==> src/rtl/seg7_pkg.sv <==
// Shared 7-segment constants and the active-high glyph lookup.
// Bit indices use a _BIT suffix because SEG_A..SEG_F already name the hex glyphs.
package seg7_pkg;

  localparam logic [6:0] SEG_0     = 7'h7E;
  localparam logic [6:0] SEG_1     = 7'h30;
  localparam logic [6:0] SEG_2     = 7'h6D;
  localparam logic [6:0] SEG_3     = 7'h79;
  localparam logic [6:0] SEG_4     = 7'h33;
  localparam logic [6:0] SEG_5     = 7'h5B;
  localparam logic [6:0] SEG_6     = 7'h5F;
  localparam logic [6:0] SEG_7     = 7'h70;
  localparam logic [6:0] SEG_8     = 7'h7F;
  localparam logic [6:0] SEG_9     = 7'h7B;
  localparam logic [6:0] SEG_A     = 7'h77;
  localparam logic [6:0] SEG_B     = 7'h1F;
  localparam logic [6:0] SEG_C     = 7'h4E;
  localparam logic [6:0] SEG_D     = 7'h3D;
  localparam logic [6:0] SEG_E     = 7'h4F;
  localparam logic [6:0] SEG_F     = 7'h47;
  localparam logic [6:0] SEG_BLANK = 7'h00;

  localparam int SEG_BIT_A = 6;
  localparam int SEG_BIT_B = 5;
  localparam int SEG_BIT_C = 4;
  localparam int SEG_BIT_D = 3;
  localparam int SEG_BIT_E = 2;
  localparam int SEG_BIT_F = 1;
  localparam int SEG_BIT_G = 0;

  // Returns the active-high pattern; unknown inputs fall to blank.
  function automatic logic [6:0] seg7_lookup(input logic [3:0] num, input logic hex_mode);
    logic [6:0] pat;
    pat = SEG_BLANK;
    case (num)
      4'd0:  pat = SEG_0;
      4'd1:  pat = SEG_1;
      4'd2:  pat = SEG_2;
      4'd3:  pat = SEG_3;
      4'd4:  pat = SEG_4;
      4'd5:  pat = SEG_5;
      4'd6:  pat = SEG_6;
      4'd7:  pat = SEG_7;
      4'd8:  pat = SEG_8;
      4'd9:  pat = SEG_9;
      4'd10: pat = hex_mode ? SEG_A : SEG_BLANK;
      4'd11: pat = hex_mode ? SEG_B : SEG_BLANK;
      4'd12: pat = hex_mode ? SEG_C : SEG_BLANK;
      4'd13: pat = hex_mode ? SEG_D : SEG_BLANK;
      4'd14: pat = hex_mode ? SEG_E : SEG_BLANK;
      4'd15: pat = hex_mode ? SEG_F : SEG_BLANK;
      default: pat = SEG_BLANK;
    endcase
    return pat;
  endfunction

endpackage

==> src/rtl/seg7_lut.sv <==
// Combinational digit-to-segment lookup, active-high output.
module seg7_lut
  import seg7_pkg::*;
#(
  parameter bit HEX_MODE = 1'b0
) (
  input  logic [3:0] num,
  output logic [6:0] pat
);

  always_comb begin
    pat = seg7_lookup(num, HEX_MODE);
  end

endmodule

==> src/rtl/bcd_segment_decoder.sv <==
// BCD/hex to 7-segment decoder with polarity select and a registered output.
module bcd_segment_decoder
  import seg7_pkg::*;
#(
  parameter bit ACTIVE_LOW = 1'b0,
  parameter bit HEX_MODE   = 1'b0
) (
  input  logic       clk,
  input  logic       rst,
  input  logic [3:0] num,
  output logic [6:0] a_g
);

  localparam logic [6:0] BLANK_WORD = ACTIVE_LOW ? ~SEG_BLANK : SEG_BLANK;

  logic [6:0] pat;
  logic [6:0] a_g_d;
  logic [6:0] a_g_q;

  seg7_lut #(.HEX_MODE(HEX_MODE)) u_lut (
    .num (num),
    .pat (pat)
  );

  // Inversion is applied after the lookup so blank follows polarity too.
  always_comb begin
    a_g_d = pat;
    if (ACTIVE_LOW) a_g_d = ~pat;
  end

  always_ff @(posedge clk) begin
    if (rst) a_g_q <= BLANK_WORD;
    else     a_g_q <= a_g_d;
  end

  assign a_g = a_g_q;

endmodule

==> config.mk <==
export PLATFORM = ihp-sg13g2
export DESIGN_NAME = bcd_segment_decoder
export DESIGN_NICKNAME = d
export VERILOG_FILES = /design/src/rtl/seg7_pkg.sv /design/src/rtl/seg7_lut.sv /design/src/rtl/bcd_segment_decoder.sv
export SDC_FILE = /design/constraint.sdc
export NUM_CORES = 1
export LEC_CHECK = 0
export BUFFER_PORTS_ARGS = -buffer_cell sg13g2_buf_2
export CAP_MARGIN = 10
export CORE_AREA = 18 18 81 84
export DETAILED_ROUTE_END_ITERATION = 12
export DIE_AREA = 0 0 99 102
export PLACE_DENSITY = 0.36
export RECOVER_POWER = 50
export SYNTH_ARGS = -nofsm -noshare
export SYNTH_HDL_FRONTEND = slang
export SYNTH_SLANG_ARGS = --single-unit
export TNS_END_PERCENT = 5
==> constraint.sdc <==
create_clock -name clk -period 1.2 [get_ports clk]
set_input_delay 0.36 -clock clk [delete_from_list [all_inputs] [get_ports clk]]
set_output_delay 0.36 -clock clk [all_outputs]
set_load 0.02 [all_outputs]
# After elaboration in Yosys (flattened, before gate mapping)

Memories as Yosys holds them, arrays and structs flattened. A register that Yosys moved wholly into a read port is not among the register bits.
Cells that the tools add are included.
Widths: inputs -> output; s select.

Register bits after elaboration: 0
Memories: 1
Input bits: 6
Logic and storage cells: 1
Bits in read-only memories: 112

Memory list:

| name             | words | bits a word | rd ports | clocked after memory_dff | wr ports | RTL line       | text |
|---|---|---|---|---|---|---|---|
| (name not given) | 16    | 7           | 1        | 1                        | 0        | seg7_pkg.sv:35 | `case (num)` |

# Logic depth before layout (Yosys ltp)

Gate-level depths: netlist (run 1).

Word-level depth: 0
Depth in mapped cells: 4

# Modules after synthesis

Synthesis (run 1) repeated with hierarchy kept, for this count alone.

Cell total of the unflattened synthesis: 40
Area total of the unflattened synthesis: 687.6 um^2

By module, submodules not included:

| module              | instances | cells each | area an instance (um^2) | sequential area each (um^2) |
|---|---|---|---|---|
| bcd_segment_decoder | 1         | 15         | 413.7                   | 342.9 |
| seg7_lut            | 1         | 25         | 273.9                   | 0.0 |

# Least setup slack after synthesis (run 1)

No wires, ideal clock.

Kind: input to register
From: in num[2]
To: reg a_g_q[6] (netlist: a_g[6])
Path buffers: 1
Arrival: 0.637 ns
Stages: 4
Required time: 1.082 ns
Setup time: 0.118 ns
Slack: 0.445 ns
Cell sequence: buf_16 -> a21o_1 -> a22oi_1 -> nor2_1

RTL lines:

| element         | RTL line                  | text |
|---|---|---|
| start, declared | bcd_segment_decoder.sv:10 | `input logic [3:0] num,` |
| end, declared   | bcd_segment_decoder.sv:18 | `logic [6:0] a_g_q;` |

==> results of run 1 <==
-- worst paths after layout --
path	start	end	slack (ns)	cells after the start
worst max-delay path	num[2]	a_g[3]$_SDFF_PP0_	0.33	5
worst min-delay path	rst	a_g[5]$_SDFF_PP0_	0.36	2
-- critical path, stage by stage --
cell and delay, ns:
buf_1 0.11, buf_1 0.14, a21oi_1 0.13, o21ai_1 0.09, a21oi_1 0.07
-- cells in the mapped netlist --
master / instances
nand2b_1: 2
buf_16: 1
nor3_1: 1
nand2_1: 2
dfrbpq_1: 7
o21ai_1: 4
a21oi_2: 2
nor2_2: 1
tiehi: 1
a22oi_1: 1
nor2_1: 2
a21oi_1: 6
a21o_1: 2
or2_1: 1
inv_1: 2
-- power groups by stage --
stage               Clock [uW]  Sequential (uW)  Combinational (uW)
floorplan                    0              346                28.0
global placement             0              337                58.4
detailed placement           0              337                57.4
CTS                        109              333                57.6
global route               121              333                61.9
finish                     103              333                54.4
-- metal layers --
metal   global-route usage (%)  share of wire [%]
Metal3                   2.230                 36
Metal2                   4.984                 63
Metal4                       0               0.56
Metal5                       0                  0
-- kinds of logic (layout without fill, tap and decap cells) --
kind of cell	Yosys count	after routing	synth area share [%]
flip-flops	7	7	53.70
other	1	7	1.136
buffers and inverters	3	19	8.807
AO/OA/AOI/OAI	15	15	24.43
AND/OR/NAND/NOR	9	9	11.93
-- cell type report --
class                           count  share of cell area, %
Sequential cell                     7                  44.37
Multi-Input combinational cell     24                  29.34
Timing Repair Buffer               13                  14.08
Tie cell                            7                  6.573
Clock buffer                        3                  3.521
Inverter                            2                  1.408
Clock inverter                      1                 0.7042
-- stage by stage --
stage	cell area (sq um)	utilization, %	setup slack, ns	hold WS, ns	cells
2_1_floorplan	682.2	-	0.4446	0.4127	41
3_3_place_gp	753.0	18.78	0.2133	0.5278	53
3_5_place_dp	753.0	18.78	0.2335	0.5286	53
4_1_cts	785.6	19.59	0.3960	0.3659	57
5_1_grt	772.9	19.28	0.2839	0.3567	57
6_report	772.9	19.28	0.3316	0.3591	57
==> run summary, run 1 <==
PD cells: 634.3 mW/mm^2
final setup fails: 0
CP required: 1.22 ns
hold buffer count at CTS: 0
synthesized flop and latch total: 7
worst min-delay path class: primary input to flop
Via Count: 284
gpl congestion: 0.4355
register area: 342.9 sq um
Resize count post-CTS: 0
router iterations before antenna repair: 4
vias in the first global route: 289
Mapped Area: 638.7 sq um
initial antenna violation count: 0
largest net degree at the start of global routing: 9
FILL cells: 305
Worst-path clk slew: 0.04 ns
WL final: 1077 um
H-tree depth: 1
RSZ-0062 raised after global routing: no
power share of the sequential group: 67.9%
Area growth syn-to-layout: 21.02%
max reg flops: 7
Core ar.: 0.004010 sq mm
Clock power frac: 21.0%
Iter 0 DRT Violations: 23
Clk Tree Root Cell: buf_2
io pins: 13
sequential area share after synthesis: 53.70%
commonest non-fill, non-tap cell in the layout: buf_2
Initial Util: 15.93%
Int Pwr: 402.8 uW
Global Route Usage Sum: 1.731%
Sw Share: 17.80%
Startpoint Class: primary input
number of port buffers: 12
sw power: 87.28 uW
setup TNS: 0 ns
WL Metal2: 678 um
# rows: 17
period utilisation layout: 72.36%
number of buffers created by CTS: 3
commonest cells after routing, fill and taps aside: buf_2, a21oi_1, dfrbpq_1, tiehi, buf_1
critical path data arrival time: 0.89 ns
Final Max Slew Viols: 0
Worst Max-Slew Pin Slew: 0.1230 ns
Syn Area/Cell: 18.25 sq um
Die Ht: 102 um
DR WL Metal3: 392 um
share of cells above drive strength 1: 22.81%
total gr overflow: 0
Logic pwr share: 11.1%
final total power: 490.2 uW
Max Clk Rate: 1.152 GHz
Worst Setup End Kind: flop
TritonCTS clock tree: built
Metal4 wire len: 6 um
Final nets: 64
Max-cap violations: 0
distinct cell type count after synthesis: 15
DR DRC count: 0
wire per inst: 18.89 um
Syn Inst Count: 35
HPWL after DPL: 894.2 um
peak supply drop: 810.2 uV
final hold violation count: 0
status: finished, final reports clean
Antenna Cells: 0
Max-slew headroom: 95.09%
largest cells by area after synthesis: dfrbpq_1, a21oi_1, buf_16
max-fanout violation count: 0
die area: 0.01010 sq mm
vias per inst: 4.982
Synth warnings: 1
Crit Path Class: primary input to flop
minimum clock period: 0.8684 ns
share of the synthesized area in the top cell type: 53.70%
postcts setup bufs: 0
maximum clock path buffer count: 2
static leakage: 0.2018 uW
global-route wire length before repair: 1785 um
total clock sinks: 7
Crit Path Max Fanout: 6
die span in x: 99 um
Tap Count: 0
Synth area leader: dfrbpq_1
Multi-input gate area: 226.8 sq um
Post-DRT Antenna Nets: 0
No activity file was read; power rests on OpenSTA's default activity.
==> run 2, diff against run 1 <==
--- a/config.mk
+++ b/config.mk
@@ -5,12 +5,13 @@
 export SDC_FILE = /design/constraint.sdc
 export NUM_CORES = 1
 export LEC_CHECK = 0
+export ABC_AREA = 1
 export BUFFER_PORTS_ARGS = -buffer_cell sg13g2_buf_2
 export CAP_MARGIN = 10
 export CORE_AREA = 18 18 81 84
 export DETAILED_ROUTE_END_ITERATION = 12
 export DIE_AREA = 0 0 99 102
-export PLACE_DENSITY = 0.36
+export PLACE_DENSITY = 0.34
 export RECOVER_POWER = 50
 export SYNTH_ARGS = -nofsm -noshare
 export SYNTH_HDL_FRONTEND = slang
==> constraint.sdc (replaced) <==
create_clock -name clk -period 0.8 [get_ports clk]
set_input_delay 0.24 -clock clk [delete_from_list [all_inputs] [get_ports clk]]
set_output_delay 0.24 -clock clk [all_outputs]
set_load 0.02 [all_outputs]
==> run 2 against run 1 <==
Clock power up 50%. Sequential cell count unchanged. Hold slack worse by 0.083 ns. Non-clock buffer count down 1. Cell count up 5.3%. Count of clock-buffer cells in the layout unchanged. Die area unchanged. Critical endpoint is now a_g[5].
==> run summary, run 2 <==
status: finished, final reports clean
Stages on worst setup path: 1 (-4)
distinct cell type count after synthesis: 12 (-3)
static leakage: 0.2030 uW (+0.58%)
Area growth syn-to-layout: 29.69%
Post-DRT Antenna Nets: 0 (unchanged)
H-tree depth: 1 (unchanged)
total clock sinks: 7 (unchanged)
Slowest Stage Delay on Critical Path: 0.17 ns (+0.03 ns)
# rows: 17 (unchanged)
hold buffer count at CTS: 0 (unchanged)
DR WL Metal3: 488 um (+24%)
Crit Path Max Fanout: 1 (-5)
Metal4 wire len: 0 um (-100%)
Critical path buffers and inverters: 1 (-1)
register area: 342.9 sq um (unchanged)
Die Ht: 102 um (unchanged)
hold_sp: rst
Syn Inst Count: 38 (+8.6%)
number of buffers created by CTS: 3 (unchanged)
Resize count post-CTS: 0 (unchanged)
Final Max Slew Viols: 0 (unchanged)
CP required: 0.56 ns (-0.66 ns)
Synth area leader: dfrbpq_1
Max-cap violations: 0 (unchanged)
FILL cells: 305 (unchanged)
Worst-path clk slew: 0.05 ns (about the same)
final setup fails: 0 (unchanged)
largest net degree at the start of global routing: 7 (-2)
maximum clock path buffer count: 2 (unchanged)
placed instance area: 733.0 sq um (-2.7%)
design area: 753.0 sq um (-2.6%)
wire per inst: 16.45 um (-13%)
minimum clock period: 0.6727 ns
Iter 0 DRT Violations: 13 (-43%)
share of cells above drive strength 1: 18.33% (-4.5 points)
Core ar.: 0.004010 sq mm (unchanged)
vias per inst: 4.300 (-14%)
Synth warnings: 1 (unchanged)
io pins: 13 (unchanged)
Via Count: 258 (-9.2%)
Syn Area/Cell: 15.28 sq um (-16%)
DR DRC count: 0 (unchanged)
period utilisation layout: 84.09%
Final nets: 67 (+4.7%)
die span in x: 99 um (unchanged)
Max-slew headroom: 90.16% (-4.9 points)
dominant synthesized flop cell: dfrbpq_1
Mapped Area: 580.6 sq um (-9.1%)
Global Route Usage Sum: 1.471% (-0.26 points)
number of port buffers: 12 (unchanged)
CP cell instances: buf_1
worst min-delay path class: primary input to flop
max-fanout violation count: 0 (unchanged)
TritonCTS clock tree: built
Worst Setup End Kind: output pin
hold depth: 4 (+2)
sequential area share after synthesis: 59.06% (+5.4 points)
slowest CP cell: dfrbpq_1
RSZ-0062 raised after global routing: no
Startpoint Class: flop
Post-synth top cells: dfrbpq_1, nor2_1, inv_1, nand2_1, a21oi_1
gpl congestion: 0.4498 (+3.3%)
commonest non-fill, non-tap cell in the layout: buf_2
Hold Crit Endpoint: a_g[6]$_SDFF_PP0_
Initial Util: 14.48% (-1.4 points)
Crit Path Class: flop to output pin
Worst path top cell family by delay: flip-flops
WL Metal2: 499 um (-26%)
die area: 0.01010 sq mm (unchanged)
total gr overflow: 0 (unchanged)
Max Clk Rate: 1.487 GHz
Worst Max-Slew Pin Slew: 0.2468 ns (+0.1238 ns)
Clk Tree Root Cell: buf_2
WL final: 987 um (-8.4%)
postcts setup bufs: 0 (unchanged)
synthesized flop and latch total: 7 (unchanged)
share of the synthesized area in the top cell type: 59.06% (+5.4 points)
max reg flops: 7 (unchanged)
global-route wire length before repair: 1512 um (-15%)
PD cells: 966.1 mW/mm^2 (+52%)
final hold violation count: 0 (unchanged)
final total power: 727.4 uW (+48%)
commonest cells after routing, fill and taps aside: buf_2, nor2_1, inv_1, dfrbpq_1, tiehi
Multi-input gate area: 183.3 sq um (-19%)
Tap Count: 0 (unchanged)
critical path data arrival time: 0.43 ns (-0.46 ns)
Antenna Cells: 0 (unchanged)
peak supply drop: 4745 uV (+490%)
largest cells by area after synthesis: dfrbpq_1, nor2_1, nand2_1
worst setup path start: a_g[5]$_SDFF_PP0_
initial antenna violation count: 0 (unchanged)
vias in the first global route: 235 (-19%)
router iterations before antenna repair: 2 (-2)
run 2: worst max-delay path by stage:
stage,end,slack [ns]
2_1_floorplan,a_g[0]$_SDFF_PP0_,0.16
3_3_place_gp,a_g[0]$_SDFF_PP0_,0.002
3_5_place_dp,a_g[0]$_SDFF_PP0_,-0.01
4_1_cts,a_g[1],0.13
5_1_grt,a_g[4]$_SDFF_PP0_,0.08
6_report,a_g[5],0.13
run 2: cells by family (layout without fill, tap and decap cells):
family / after synthesis / in the layout / share of synthesized area, %
other: 1 / 7 / 1.250
DFF: 7 / 7 / 59.06
buffers and inverters: 7 / 23 / 7.500
AOI/OAI and AO/OA: 6 / 6 / 9.375
and+or+nand+nor: 17 / 17 / 22.81
run 2: cell type report:
type	instances	area share (%)
Clock buffer	3	3.614
Clock inverter	1	0.7229
Inverter	7	5.783
Multi-Input combinational cell	23	24.34
Sequential cell	7	45.54
Tie cell	7	6.747
Timing Repair Buffer	12	13.25
run 2: routing by layer:
metal   share of wire (%)  global-route usage, %  up-vias
Metal2                 51                  3.573      101
Metal4                  0                      0        0
Metal3                 49                  2.415        0
Metal1                  -                      -      157
Metal5                  0                      0        -
run 2: report_power, final:
group / switching [uW] / internal [uW] / total (uW)
Sequential: 2.43 / 496 / 499
Clock: 76.0 / 77.6 / 154
Combinational: 48.4 / 26.4 / 74.7
run 2: metrics by stage:
step | std cells | setup TNS, ns | setup WS [ns] | hold WS [ns] | util, %
after detailed placement | 56 | -0.02098 | -0.01145 | 0.4368 | 18.28
final | 60 | 0 | 0.1273 | 0.2763 | 18.78
after global routing | 60 | 0 | 0.08165 | 0.2872 | 18.78
after CTS | 60 | 0 | 0.1289 | 0.2770 | 19.10
after floorplan | 44 | 0 | 0.1594 | 0.3597 | -
after global placement | 56 | 0 | 0.002035 | 0.4360 | 18.28
run 2: tightest hold or removal path, cell delays in order:
cell and delay (ns):
buf_2 0.05, inv_1 0.04, nand2_1 0.04, nor2_1 0.03
